File: src/rtl/vblank_access_scheduler_pkg.sv
// Shared types and widths for the vblank memory access scheduler.
// The state encoding and counter widths are common to the top and its selector.
package vblank_access_scheduler_pkg;

   typedef enum logic [1:0] {
      DISPLAY = 2'd0,
      ARB     = 2'd1,
      GRANT   = 2'd2
   } state_e;

   localparam int HOLD_W  = 10;
   localparam int DIV_W   = 8;
   localparam int FRAME_W = 8;
   localparam int PTR_W   = 2;
   localparam int MAX_REQ = 4;

   // Index of the set bit in a one-hot (or zero) grant vector.
   function automatic logic [PTR_W-1:0] oh_to_idx(input logic [MAX_REQ-1:0] oh);
      logic [PTR_W-1:0] idx;
      idx = '0;
      if (oh[1])      idx = 2'd1;
      else if (oh[2]) idx = 2'd2;
      else if (oh[3]) idx = 2'd3;
      return idx;
   endfunction

endpackage

File: src/rtl/vblank_access_scheduler_if.sv
// Request/release/grant bundle between game-logic requesters and the scheduler.
// master = requester side, slave = scheduler side.
interface vblank_access_scheduler_if #(
   parameter int NUM_REQ = 2
) ();
   logic [NUM_REQ-1:0] req;
   logic [NUM_REQ-1:0] done;
   logic [NUM_REQ-1:0] gnt;

   modport master (output req, output done, input gnt);
   modport slave  (input req, input done, output gnt);
endinterface

File: src/rtl/vblank_access_scheduler_rr_pick.sv
// Combinational round-robin selector: first requester at or above the pointer,
// wrapping to the lowest requester when none is found above it.
module vblank_access_scheduler_rr_pick
   import vblank_access_scheduler_pkg::*;
#(
   parameter int NUM_REQ = 2
) (
   input  logic [NUM_REQ-1:0] req_i,
   input  logic [PTR_W-1:0]   ptr_i,
   output logic [NUM_REQ-1:0] pick_o,
   output logic               valid_o
);

   logic [NUM_REQ-1:0] ge_mask;
   logic [NUM_REQ-1:0] upper;

   // x & (~x + 1) isolates the lowest set bit of x.
   always_comb begin
      ge_mask = ~((NUM_REQ'(1) << ptr_i) - NUM_REQ'(1));
      upper   = req_i & ge_mask;
      if (|upper) pick_o = upper & (~upper + NUM_REQ'(1));
      else        pick_o = req_i & (~req_i + NUM_REQ'(1));
      valid_o = |req_i;
   end

endmodule

File: src/rtl/vblank_access_scheduler.sv
// Shares game-state memory between the display path (visible region) and
// round-robin game-logic requesters (vertical blanking); also paces the game tick.
module vblank_access_scheduler
   import vblank_access_scheduler_pkg::*;
#(
   parameter int NUM_REQ  = 2,
   parameter int TICK_DIV = 8,
   parameter int MAX_HOLD = 64
) (
   input  logic                       CLK,
   input  logic                       RESET,
   input  logic                       v_visable,
   vblank_access_scheduler_if.slave   bus,
   output logic                       disp_owner,
   output logic                       game_tick,
   output logic [FRAME_W-1:0]         frame_cnt,
   output logic                       overrun,
   output logic                       timeout
);

   logic               v_s1_q, v_s2_q, v_prev_q;
   logic               vb_start, vb_end, done_g;
   state_e             state_q, state_d;
   logic [NUM_REQ-1:0] gnt_q, gnt_d, pick;
   logic               pick_vld;
   logic [PTR_W-1:0]   ptr_q, ptr_d, gidx, adv_ptr;
   logic [HOLD_W-1:0]  hold_q, hold_d;
   logic [DIV_W-1:0]   div_q, div_d;
   logic [FRAME_W-1:0] frame_q, frame_d;
   logic               disp_q, disp_d, tick_q, tick_d;
   logic               ovr_q, ovr_d, to_q, to_d;

   vblank_access_scheduler_rr_pick #(.NUM_REQ(NUM_REQ)) u_rr_pick (
      .req_i   (bus.req),
      .ptr_i   (ptr_q),
      .pick_o  (pick),
      .valid_o (pick_vld)
   );

   // Syncs reset high so a low v_visable at reset release reads as a vblank start.
   always_ff @(posedge CLK) begin
      if (RESET) begin
         v_s1_q   <= 1'b1;
         v_s2_q   <= 1'b1;
         v_prev_q <= 1'b1;
      end else begin
         v_s1_q   <= v_visable;
         v_s2_q   <= v_s1_q;
         v_prev_q <= v_s2_q;
      end
   end

   assign vb_start = v_prev_q & ~v_s2_q;
   assign vb_end   = ~v_prev_q & v_s2_q;
   assign done_g   = |(bus.done & gnt_q);
   assign gidx     = oh_to_idx(MAX_REQ'(gnt_q));
   assign adv_ptr  = (gidx == PTR_W'(NUM_REQ - 1)) ? '0 : gidx + PTR_W'(1);

   always_comb begin
      state_d = state_q;
      gnt_d   = gnt_q;
      ptr_d   = ptr_q;
      hold_d  = hold_q;
      div_d   = div_q;
      frame_d = frame_q;
      tick_d  = 1'b0;
      ovr_d   = ovr_q;
      to_d    = 1'b0;
      case (state_q)
         DISPLAY: begin
            gnt_d = '0;
            if (vb_start) begin
               state_d = ARB;
               frame_d = frame_q + FRAME_W'(1);
               if (div_q == DIV_W'(TICK_DIV - 1)) begin
                  div_d  = '0;
                  tick_d = 1'b1;
               end else begin
                  div_d  = div_q + DIV_W'(1);
               end
            end
         end
         ARB: begin
            if (vb_end) begin
               state_d = DISPLAY;
               gnt_d   = '0;
            end else if (pick_vld) begin
               state_d = GRANT;
               gnt_d   = pick;
               hold_d  = '0;
            end
         end
         GRANT: begin
            // Window close beats release, which beats the hold limit.
            if (vb_end) begin
               state_d = DISPLAY;
               gnt_d   = '0;
               ptr_d   = adv_ptr;
               if (!done_g) ovr_d = 1'b1;
            end else if (done_g) begin
               state_d = ARB;
               gnt_d   = '0;
               ptr_d   = adv_ptr;
            end else if (hold_q == HOLD_W'(MAX_HOLD - 1)) begin
               state_d = ARB;
               gnt_d   = '0;
               ptr_d   = adv_ptr;
               to_d    = 1'b1;
            end else begin
               hold_d  = hold_q + HOLD_W'(1);
            end
         end
         default: begin
            state_d = DISPLAY;
            gnt_d   = '0;
         end
      endcase
      disp_d = (state_d == DISPLAY);
   end

   always_ff @(posedge CLK) begin
      if (RESET) begin
         state_q <= DISPLAY;
         gnt_q   <= '0;
         ptr_q   <= '0;
         hold_q  <= '0;
         div_q   <= '0;
         frame_q <= '0;
         disp_q  <= 1'b1;
         tick_q  <= 1'b0;
         ovr_q   <= 1'b0;
         to_q    <= 1'b0;
      end else begin
         state_q <= state_d;
         gnt_q   <= gnt_d;
         ptr_q   <= ptr_d;
         hold_q  <= hold_d;
         div_q   <= div_d;
         frame_q <= frame_d;
         disp_q  <= disp_d;
         tick_q  <= tick_d;
         ovr_q   <= ovr_d;
         to_q    <= to_d;
      end
   end

   assign bus.gnt    = gnt_q;
   assign disp_owner = disp_q;
   assign game_tick  = tick_q;
   assign frame_cnt  = frame_q;
   assign overrun    = ovr_q;
   assign timeout    = to_q;

endmodule

File: src/flat_wrapper.sv
// flat-port wrapper written by rule: the top's interface ports become plain ports
module vblank_access_scheduler_flat import vblank_access_scheduler_pkg::*;
#(
   parameter int NUM_REQ  = 2,
   parameter int TICK_DIV = 8,
   parameter int MAX_HOLD = 64
)
  (CLK, RESET, v_visable, disp_owner, game_tick, frame_cnt, overrun, timeout, bus_req, bus_done, bus_gnt);
  vblank_access_scheduler_if #(.NUM_REQ(NUM_REQ)) bus_i ();
  input  logic CLK;
  input  logic RESET;
  input  logic v_visable;
  output logic disp_owner;
  output logic game_tick;
  output logic [FRAME_W-1:0] frame_cnt;
  output logic overrun;
  output logic timeout;
  input wire logic [$bits(bus_i.req)-1:0] bus_req;
  input wire logic [$bits(bus_i.done)-1:0] bus_done;
  output wire logic [$bits(bus_i.gnt)-1:0] bus_gnt;
  assign bus_i.req = bus_req;
  assign bus_i.done = bus_done;
  assign bus_gnt = bus_i.gnt;
  vblank_access_scheduler #(.NUM_REQ(NUM_REQ), .TICK_DIV(TICK_DIV), .MAX_HOLD(MAX_HOLD)) u_core (.CLK(CLK), .RESET(RESET), .v_visable(v_visable), .bus(bus_i), .disp_owner(disp_owner), .game_tick(game_tick), .frame_cnt(frame_cnt), .overrun(overrun), .timeout(timeout));
endmodule
File: config.mk
export PLATFORM = ihp-sg13g2
export DESIGN_NAME = vblank_access_scheduler_flat
export DESIGN_NICKNAME = d
export VERILOG_FILES = /design/src/rtl/vblank_access_scheduler_pkg.sv /design/src/rtl/vblank_access_scheduler_if.sv /design/src/rtl/vblank_access_scheduler_rr_pick.sv /design/src/rtl/vblank_access_scheduler.sv /design/src/flat_wrapper.sv
export SDC_FILE = /design/constraint.sdc
export NUM_CORES = 1
export LEC_CHECK = 0
export BUFFER_PORTS_ARGS = -buffer_cell sg13g2_buf_4
export CORE_ASPECT_RATIO = 0.8
export CORE_MARGIN = 20
export CORE_UTILIZATION = 40
export CTS_BUF_LIST = sg13g2_buf_8
export CTS_CLUSTER_DIAMETER = 40
export DETAILED_ROUTE_END_ITERATION = 6
export GPL_ROUTABILITY_DRIVEN = 0
export PLACE_DENSITY_LB_ADDON = 0.3
export SYNTH_ARGS = -nofsm -noshare
export SYNTH_HDL_FRONTEND = slang
export SYNTH_HIERARCHICAL = 1
export SYNTH_SLANG_ARGS = --single-unit
export TNS_END_PERCENT = 30
File: constraint.sdc
create_clock -name CLK -period 1.1 [get_ports CLK]
set_input_delay 0.165 -clock CLK [delete_from_list [all_inputs] [get_ports CLK]]
set_output_delay 0.165 -clock CLK [all_outputs]
set_load 0.03 [all_outputs]
After elaboration in Yosys (flattened, before gate mapping). Cells that the tools add are included.

Register bits: 39. Bits of input ports: 7. Output and inout port bits: 14. Word-level logic and storage cells: 90.

$add $sub $neg: 7. Equal/unequal tests: 12. Shifts and indexed selects: 1. Mux-type cells: 28. Bitwise gates (word level): 15. Reductions and logical operators: 14.

Operator list (number): 2-to-1 mux 10 bit (5); 2-to-1 mux 2 bit (16); case mux 10 bit (2 select lines) (1); adder 8 x 1 -> 8 bit (second input constant) (2); adder 10 x 1 -> 10 bit (second input constant) (1); == test 10 x 6 -> 1 bit (second input constant) (1); AND 2 bit (4); == test 8 x 3 -> 1 bit (second input constant) (1); 2-to-1 mux 8 bit (1); inequality test 2 bit (second input constant) (4); NOT 1 bit (6); NOT 2 bit (3); case mux 2 bit (3 select lines) (1); AND reduction 2 bit (3); AND reduction 6 bit (1); OR reduction 2 bit (3); OR reduction 5 bit (1); adder 2 x 1 -> 2 bit (second input constant) (2); logical NOT 2 bit (2); inequality test 4 x 1 -> 1 bit (second input constant) (1); case mux 2 bit (2 select lines) (1); 2-to-1 mux 1 bit (3); inequality test 3 x 1 -> 1 bit (second input constant) (1); AND reduction 3 bit (1); 11 further kinds (12).

Depth between registers and ports, before layout. Gate-level depths: netlist of run 1.

Depth after elaboration: 11. Gate-level depth with buffers: 6.

Hierarchy. Netlist of run 1, hierarchy kept.

By module, submodules not included: vblank_access_scheduler (times used 1, cells each 212, area an instance 3617.9 um^2, seq. area each 1861.6 um^2); vblank_access_scheduler_rr_pick (times used 1, cells each 6, area an instance 54.4 um^2, seq. area each 0.0 um^2).

Worst setup path before layout of run 1. OpenSTA, ideal clock, no wires.

Path type: reg-to-reg. From: register u_core.gnt_q[1], in the netlist u_core/bus.gnt[1]. To: register u_core.hold_q[9]. Arrival: 0.930 ns. Data required time: 0.978 ns. Setup slack: 0.048 ns. Cell stages (with the launch flop): 7. Path buffers: 2. Period minus slack after synthesis: 1.052 ns. Path through: dfrbpq_1 > a22oi_1 > buf_2 > nand3_1 > buf_4 > nor3_1 > mux2_1.

Cells in the longest elaborated chain, start to end: 4.

RTL lines: from (decl) (line vblank_access_scheduler.sv:24) `logic [NUM_REQ-1:0] gnt_q, gnt_d, pick;`; from (signal assigned) (line vblank_access_scheduler.sv:135) `gnt_q <= gnt_d;`; AND 2 bit (line vblank_access_scheduler.sv:55) `assign done_g = |(bus.done & gnt_q);`; OR reduction 2 bit (line vblank_access_scheduler.sv:55); inequality test 2 bit (no source line); AND reduction 6 bit (no source line); to (signal assigned) (line vblank_access_scheduler.sv:137) `hold_q <= hold_d;`; to (decl) (line vblank_access_scheduler.sv:27) `logic [HOLD_W-1:0] hold_q, hold_d;`.

No other way between the ends. A chain may end at the register's enable or synchronous reset.

Final worst setup path of run 1.
From: register u_core.hold_q[2]. To: register u_core.state_q[0].

Cells in the longest elaborated chain, start to end: 5.

RTL lines: == test 10 x 6 -> 1 bit (line vblank_access_scheduler.sv:104) `end else if (hold_q == HOLD_W'(MAX_HOLD - 1)) begin`; 2-to-1 mux 2 bit (line vblank_access_scheduler.sv:104); 2-to-1 mux 2 bit (line vblank_access_scheduler.sv:100) `end else if (done_g) begin`; 2-to-1 mux 2 bit (line vblank_access_scheduler.sv:95) `if (vb_end) begin`; case mux 2 bit (3 select lines) (line vblank_access_scheduler.sv:69) `case (state_q)`; to (signal assigned) (line vblank_access_scheduler.sv:134) `state_q <= state_d;`; to (decl) (line vblank_access_scheduler.sv:23) `state_e state_q, state_d;`.

No other way between the ends.

==> results.ini, run 1 <==
[outcome]
outcome = completed

[sta]
worst_slack_ps = 53.05
setup_viol = 0
slew_headroom_pct = 91.79
rsz0062_at_grt = yes
hold_viol = 0
fmax_mhz = 955.2
fin_skew_ps = 7.551
drv_slew = 0
period_minus_slack_ps = 1047
period_share_pct = 95.18
fin_hold_ws_ps = 153.9
drv_fanout = 0
worst_pin_slew_ps = 205.8

[cts]
cts.path.max_buffers = 2
cts_tree = built
clk_pin_slew_ps = 30
cts_max_level = 3
cts.sinks = 38
cts_buffers = 9
root_buffer = buf_8
cts_hold_buf = 0
clock_latency_ps = 180

[critical_path]
critPathCaptureType = flop
crit_required_ps = 1150
cp-start-kind = flop
cp_data_arrival_time_ps = 1100
crit_fanout = 8
critical_path_class = flop to flop

[finish]
fin_area_sq_mm = 0.004643
nets = 313
synthToLayoutAreaGrowth_pct = 26.43
layout.cells.non_filler = 306
layout_common_cells = 38 x tiehi, 35 x dfrbpq_1, 22 x buf_4
layout-drive-gt1-share_pct = 17.65
num_antenna_cells = 0
mostFrequentLayoutCell = tiehi

[floorplan]
nWellTaps = 0
die_w_um = 147.1
rows = 21
design.die.area_sq_mm = 0.01849
core_sq_mm = 0.008459
io_pins = 21
initial_core_util_pct = 43.41
die_h_um = 125.7

[drt]
dr_total_vias = 1670
wl_metal2_mm = 3.181
routed-wl-metal3_mm = 2.811
drt_iter0_drc = 60
post_drt_wl_per_cell_um = 19.92
wl_mm = 6.095
drc_errors = 0
firstDrtPassIters = 4
dr_wl_metal4_um = 102
antenna_left = 0
via_per_inst = 5.458

[grt]
grt_max_degree = 9
grt-ovfl-total = 0
antenna_found_initial = 0
grt_pass1_vias = 1756
grt_pass1_wl_mm = 10.15
grt_use_total_pct = 4.926

[synthesis]
postSynthAreaPerCell_sq_um = 16.85
syn_inst = 218
ys_seq_area_share_pct = 50.69
synth_cell_types = 35
synth-seq-cells = 38
yosys_warnings = 5
synthesis.area_sq_mm = 0.003672

[pwr]
vdd.ir_drop.worst_mv = 6.485
seqPwrFrac_pct = 63.1
cellLeakagePower_nw = 261.8
clock_power_share_pct = 32.9
p_int_mw = 2.528
netSwitchingFraction_pct = 15.19
powerDensity_mw_per_mm2 = 642.0
p_sw_mw = 0.4529
pwr-share-comb_pct = 4.0

[placement]
hpwlAfterDp_mm = 4.546
dpl_cell_area_sq_mm = 0.004389
placed_cells = 294
io_buffer_count = 20
pre_cts_ws_ps = 30.96

[run]
cap_violations = 0

[worst_hold_path]
hold_path_class = input port to flop

cell type report:
cell class	count	area, sq um
Multi-Input combinational cell	148	1575
Tie cell	40	290.3
Sequential cell	38	1867
Clock buffer	9	212.3
Timing Repair Buffer	50	584.2
Inverter	19	103.4
Clock inverter	2	10.89
Fill cell	476	3816
power by group through the flow:
stage | sequential [mW] | clock, mW | combinational (mW)
floorplan | 1.90 | 0 | 0.0681
global placement | 1.90 | 0 | 0.113
detailed placement | 1.90 | 0 | 0.116
CTS | 1.88 | 0.996 | 0.117
global route | 1.88 | 1.06 | 0.133
finish | 1.88 | 0.979 | 0.119
cells in the mapped netlist:
master | count | area share [%]
nor2b_2 | 3 | 1.0
tielo | 1 | 0.20
nand2_1 | 9 | 1.8
a21o_1 | 2 | 0.69
nor4_2 | 1 | 0.59
xor2_1 | 4 | 1.6
nand2b_1 | 3 | 0.74
or2_1 | 6 | 1.5
nand3_1 | 6 | 1.5
o21ai_1 | 11 | 2.7
mux2_1 | 8 | 4.0
buf_1 | 5 | 0.99
or4_1 | 1 | 0.40
buf_4 | 2 | 0.79
nor3_2 | 2 | 0.89
nor3_1 | 16 | 4.0
nor4_1 | 3 | 0.89
nand4_1 | 9 | 2.7
and4_1 | 3 | 1.2
buf_2 | 2 | 0.49
nor2_1 | 17 | 3.4
inv_1 | 19 | 2.8
nand3b_1 | 1 | 0.35
xnor2_1 | 5 | 2.0
and2_1 | 5 | 1.2
a221oi_1 | 2 | 0.79
a22oi_1 | 1 | 0.30
nor2b_1 | 4 | 0.99
and3_1 | 2 | 0.69
dfrbpq_1 | 38 | 51
and3_2 | 1 | 0.35
a21oi_1 | 15 | 3.7
tiehi | 1 | 0.20
or3_1 | 8 | 2.8
buf_8 | 2 | 1.3
routing by layer:
layer,track usage (%),vias to the layer above,part of all wire [%]
Metal5,0,-,0
Metal1,-,917,-
Metal3,8.401,26,46
Metal2,11.69,727,52
Metal4,0,0,1.7
logic make-up after synthesis:
logic type / share of synthesized area (%)
AO/OA/AOI/OAI: 8.201
XOR/XNOR: 3.557
buffers and inverters: 6.374
flip-flops: 50.69
multiplexers: 3.953
other: 0.3953
AND/OR/NAND/NOR: 26.83
state kept, by name, indices dropped and copies added, names as in the netlist, 2 cells and up:
name	flops
u_core/frame_cnt	8
u_core/state_q	2
u_core/bus.gnt	2
u_core/div_q	8
u_core/hold_q	10
repair_timing:
item | in CTS | in global routing
setup buffers | 0 | 1
gates resized for setup | 0 | 8
endpoints found under the setup margin | 0 | 21
stage by stage:
| stage | util (%) | setup TNS, ps | power [mW] |
|---|---|---|---|
| final | 54.89 | 0 | 2.981 |
| after global routing | 54.89 | -37.29 | 3.071 |
| after CTS | 54.53 | 0 | 2.993 |
| after detailed placement | 51.89 | 0 | 2.013 |
| after global placement | 51.89 | 0 | 2.009 |
| after floorplan | - | 0 | 1.969 |
worst max-delay path, stage by stage (launching register included):
cell	delay, ps
dfrbpq_1	200
and4_2	220
and3_2	210
buf_1	120
o21ai_1	80
a21oi_1	90
final timing paths:
check / start / cells past startpoint / slack (ps) / endpoint
max: u_core/hold_q[2] / 5 / 50 / u_core/state_q[0]
min: RESET / 2 / 150 / u_core/div_q[3]
max reg2reg: u_core/hold_q[2] / 5 / 50 / u_core/state_q[0]
min reg2reg: u_core/v_s1_q / 1 / 290 / u_core/v_s2_q
No activity file was read; power rests on OpenSTA's default activity.
==> run 2, diff against run 1 <==
ABC_AREA = 1   (was unset)
==> results.ini, run 2 <==
[worst_hold_path]
hold_path_class = input port to flop

[sta]
fmax_mhz = 923.6
rsz0062_at_grt = yes
drv_slew = 0
slew_headroom_pct = 91.20
worst_pin_slew_ps = 220.7
setup_viol = 0
tns_ps = 0
period_share_pct = 98.43
drv_fanout = 0
fin_hold_ws_ps = 145.3
period_minus_slack_ps = 1083
worst_slack_ps = 17.23
hold_viol = 0
fin_skew_ps = 3.249

[floorplan]
initial_core_util_pct = 41.77
nWellTaps = 0
die_w_um = 143.2
die_h_um = 122.5
design.die.area_sq_mm = 0.01754
rows = 21
core_sq_mm = 0.008154
io_pins = 21

[placement]
io_buffer_count = 20
hpwlAfterDp_mm = 4.075
pre_cts_ws_ps = 16.50

[cts]
clock_latency_ps = 170
root_buffer = buf_8
cts_buffers = 9
cts_tree = built
cts_max_level = 3
cts.sinks = 38
cts.path.max_buffers = 2
clk_pin_slew_ps = 30

[drt]
post_drt_wl_per_cell_um = 16.75
drc_errors = 0
via_per_inst = 4.894
wl_mm = 5.378
wl_metal2_mm = 2.834
firstDrtPassIters = 4
routed-wl-metal3_mm = 2.494
dr_wl_metal4_um = 49
drt_iter0_drc = 67
dr_total_vias = 1571
antenna_left = 0

[synthesis]
yosysTopAreaCellShare_pct = 54.66
ys_top_cells_by_area = dfrbpq_1 55%, nand2_1 7.7%, nor2_1 6.2%, inv_1 5.3%, a21oi_1 4.5%
ys_seq_area_share_pct = 54.66
yosysMostFrequentCell = dfrbpq_1
syn_inst = 224
synth_common_cells = 38 x dfrbpq_1, 36 x nand2_1, 33 x inv_1
postSynthAreaPerCell_sq_um = 15.20
yosysTopAreaCell = dfrbpq_1
synthesis.area_sq_mm = 0.003406
yosys_warnings = 5
synth-seq-cells = 38
synth_cell_types = 26
synth_ff_type = dfrbpq_1

[finish]
mostFrequentLayoutCell = tiehi
multiInputGateArea_sq_mm = 0.001364
post-route-util_pct = 55.43
largest_reg_flops = 10
num_antenna_cells = 0
layout-drive-gt1-share_pct = 23.68
num-fill-cells = 482
seqCellArea_sq_mm = 0.001863
nets = 328
synthToLayoutAreaGrowth_pct = 32.71
largest_register = u_core/hold_q
layout_common_cells = 38 x tiehi, 37 x dfrbpq_1, 32 x inv_1

[run]
cap_violations = 0

[outcome]
outcome = completed

[grt]
grt_pass1_wl_mm = 8.424
grt_use_total_pct = 4.319
antenna_found_initial = 0
grt_max_degree = 9
grt-ovfl-total = 0
grt_pass1_vias = 1591

[critical_path]
cp-start-kind = flop
crit_required_ps = 1140
critical_path_class = flop to flop
critPathCaptureType = flop
cp_data_arrival_time_ps = 1130
crit_fanout = 7

[pwr]
powerDensity_mw_per_mm2 = 657.3
vdd.ir_drop.worst_mv = 4.936
cellLeakagePower_nw = 244.4

==> run 2: changes by cell type in the layout (fill, tap and decap cells not counted), moves of 7 or more <==
cell | previous run | this run
nand2_2 | 0 | 15
nor2_1 | 16 | 27
nand4_1 | 9 | 2
inv_1 | 21 | 32
or3_1 | 8 | 0
nand2_1 | 9 | 26
nor2_2 | 1 | 9
mux2_1 | 8 | 0
buf_1 | 18 | 28
buf_2 | 7 | 0
==> run 2: path summary, 6_finish.rpt <==
check / slack, ps / depth (start not counted) / startpoint / endpoint
setup reg to reg: 20 / 9 / u_core/hold_q[0] / u_core/hold_q[1]
hold / removal: 150 / 2 / RESET / u_core/bus.gnt[1]
setup / recovery: 20 / 9 / u_core/hold_q[0] / u_core/hold_q[1]
hold reg to reg: 270 / 1 / u_core/v_s1_q / u_core/v_s2_q
==> run 2: logic make-up after synthesis <==
kind of cell,after synthesis,share of synthesized area [%]
buffers and inverters,39,7.139
other,2,0.4262
XOR/XNOR,3,1.279
AO/OA/AOI/OAI,25,6.819
AND/OR/NAND/NOR,117,29.68
flip-flops,38,54.66
==> run 2: metrics by stage <==
step | power (mW) | cell area (sq um) | instances
6_report | 2.971 | 4520 | 321
5_1_grt | 3.057 | 4520 | 321
4_1_cts | 2.978 | 4324 | 308
3_5_place_dp | 2.007 | 4101 | 297
3_3_place_gp | 2.005 | 4101 | 297
2_1_floorplan | 1.963 | 3681 | 262
==> run 2: layout make-up <==
type | instances | share of cell area, %
sequential | 38 | 41.23
timing repair buffer | 52 | 12.81
clock inverter | 2 | 0.2409
multi-input combinational | 145 | 30.19
clock buffer | 9 | 4.697
inverter | 35 | 4.416
tie | 40 | 6.423
==> run 2: metal layers <==
metal / GRT usage [%] / part of all wire [%] / up-vias
Metal1: - / - / 892
Metal2: 9.852 / 53 / 669
Metal3: 7.604 / 46 / 10
Metal4: 0 / 0.91 / 0
Metal5: 0 / 0 / -
==> run 2: power by group <==
part | switching (mW) | total, mW | internal, mW
clock | 0.359 | 0.964 | 0.605
combinational | 0.0740 | 0.126 | 0.0516
sequential | 0.00536 | 1.88 | 1.88
==> run 2: timing repair <==
| item | in CTS | in global routing |
|---|---|---|
| endpoints found under the setup margin | 0 | 23 |
| gates resized for setup | 0 | 24 |
| setup buffers | 0 | 13 |
| hold buffers | 0 | 0 |
==> run 2: worst max-delay path: stages, from the launching register on <==
cell and delay [ps]:
dfrbpq_1 180, nand3_1 130, nor2_2 110, nand3_1 100, nand3_1 80, nand2_2 90, buf_8 110, nand3_1 60
nand2_1 50, nor2_1 60
==> run 3, diff against run 2 <==
BUFFER_PORTS_ARGS = unset   (was -buffer_cell sg13g2_buf_4)
CORE_UTILIZATION = 35   (was 40)
DONT_BUFFER_PORTS = 1   (was unset)
==> results.ini, run 3 (synthesis gave the netlist of run 2 again) <==
[drt]
post_drt_wl_per_cell_um = 17.01
drt_iter0_drc = 36
antenna_left = 0
dr_total_vias = 1474
wl_mm = 5.172
firstDrtPassIters = 4
via_per_inst = 4.849
drc_errors = 0

[grt]
grt_max_degree = 21
grt_pass1_wl_mm = 8.308
grt-ovfl-total = 0
grt_use_total_pct = 4.076
grt_pass1_vias = 1517
antenna_found_initial = 0

[cts]
clock_latency_ps = 170
cts_tree = built
root_buffer = buf_8
cts_buffers = 9
cts.path.max_buffers = 2
cts_max_level = 3
cts.sinks = 38
cts_hold_buf = 0
clk_pin_slew_ps = 30

[critical_path]
critical_path_class = flop to flop
cp_common_cell = nand2_1
crit_chain = nand3_1 -> nor2_2 -> nand2_1 -> nor2_2 -> nand2_1 -> nor2_2 -> nand2_2 -> nand2_1 -> nand2_1 -> nor2b_1
crit_fanout = 4
critPathCaptureType = flop
cp-start-kind = flop
critPathMaxStageDelay_ps = 180
cpMaxStageDelayCell = dfrbpq_1
crit_required_ps = 1150
cp_data_arrival_time_ps = 1150

[sta]
period_share_pct = 99.48
worst_pin_slew_ps = 207.4
period_minus_slack_ps = 1094
worst_slack_ps = 5.713
slew_headroom_pct = 91.73
drv_slew = 0
fin_skew_ps = 2.818
setup_viol = 0
hold_viol = 0
drv_fanout = 0
fmax_mhz = 913.8
rsz0062_at_grt = yes

[pwr]
powerDensity_mw_per_mm2 = 694.3
cellLeakagePower_nw = 317.5
vdd.ir_drop.worst_mv = 6.696

[finish]
post-route-util_pct = 46.23
layout_common_cells = 38 x dfrbpq_1, 38 x tiehi, 33 x inv_1
largest_reg_flops = 10
num-fill-cells = 578
layout-drive-gt1-share_pct = 16.45
num_antenna_cells = 0
nets = 311
largest_register = u_core/hold_q
synthToLayoutAreaGrowth_pct = 24.08

[worst_hold_path]
hold_path_class = input port to flop

[floorplan]
die_w_um = 150.3
io_pins = 21
design.die.area_sq_mm = 0.01927
initial_core_util_pct = 37.26
die_h_um = 128.2
core_sq_mm = 0.009141
rows = 22
nWellTaps = 0

[run]
cap_violations = 0

[outcome]
outcome = completed

[placement]
io_buffer_count = 0
pre_cts_ws_ps = -22.79
hpwlAfterDp_mm = 3.904

run 3: changes by cell type in the layout (fill, tap and decap cells not counted), moves of 2 or more:
cell     change
buf_1        +3
nand2_1      +4
a21oi_1      +2
buf_4       -20
a21oi_2      -2
nand2_2      -4
run 3: power by group:
group	switching, mW	internal, mW	total, mW
clock	0.355	0.605	0.960
combinational	0.0591	0.0319	0.0910
sequential	0.00733	1.88	1.88
total	0.422	2.51	2.93
run 3: through the flow:
| stage | std cells | instance area [sq um] | power [mW] | hold WS [ps] | TNS, ps |
|---|---|---|---|---|---|
| 5_1_grt | 304 | 4226 | 3.036 | 26.04 | -1010 |
| 3_5_place_dp | 282 | 3837 | 1.979 | 229.1 | -22.79 |
| 2_1_floorplan | 262 | 3681 | 1.963 | 252.6 | 0 |
| 3_3_place_gp | 282 | 3837 | 1.979 | 228.8 | -8.743 |
| 6_report | 304 | 4226 | 2.934 | 46.51 | 0 |
| 4_1_cts | 298 | 4108 | 2.955 | 39.19 | 0 |
run 3: routing by layer:
metal	up-vias	routed length (um)	GRT usage (%)
Metal5	-	0	0
Metal4	0	36	0
Metal1	855	-	-
Metal2	612	2630	9.151
Metal3	7	2505	7.338
run 3: what timing repair did:
action / 4_1_cts / 5_1_grt
setup endpoints to repair: 2 / 20
setup buffers: 5 / 6
gates resized for setup: 2 / 16
pin swaps: 1 / 5
run 3: final timing paths:
path	start	to	slack [ps]	depth (start not counted)
max	u_core/hold_q[2]	u_core/hold_q[9]	6	10
min	RESET	u_core/bus.gnt[1]	50	1
max reg2reg	u_core/hold_q[2]	u_core/hold_q[9]	6	10
min reg2reg	u_core/v_s1_q	u_core/v_s2_q	260	1
run 3: worst max-delay path: cells and delay by family (launching register included):
family / cells / cell delay [ps]
simple gates: 10 / 800
flops: 1 / 180
run 3: area by class of cell:
cell class | count | area (sq um) | share of cell area, %
clock buffer | 9 | 212.3 | 5.024
inverter | 35 | 197.8 | 4.680
sequential | 38 | 1862 | 44.05
timing repair buffer | 35 | 295.7 | 6.999
multi-input combinational | 145 | 1357 | 32.12
tie | 40 | 290.3 | 6.870
clock inverter | 2 | 10.89 | 0.2576
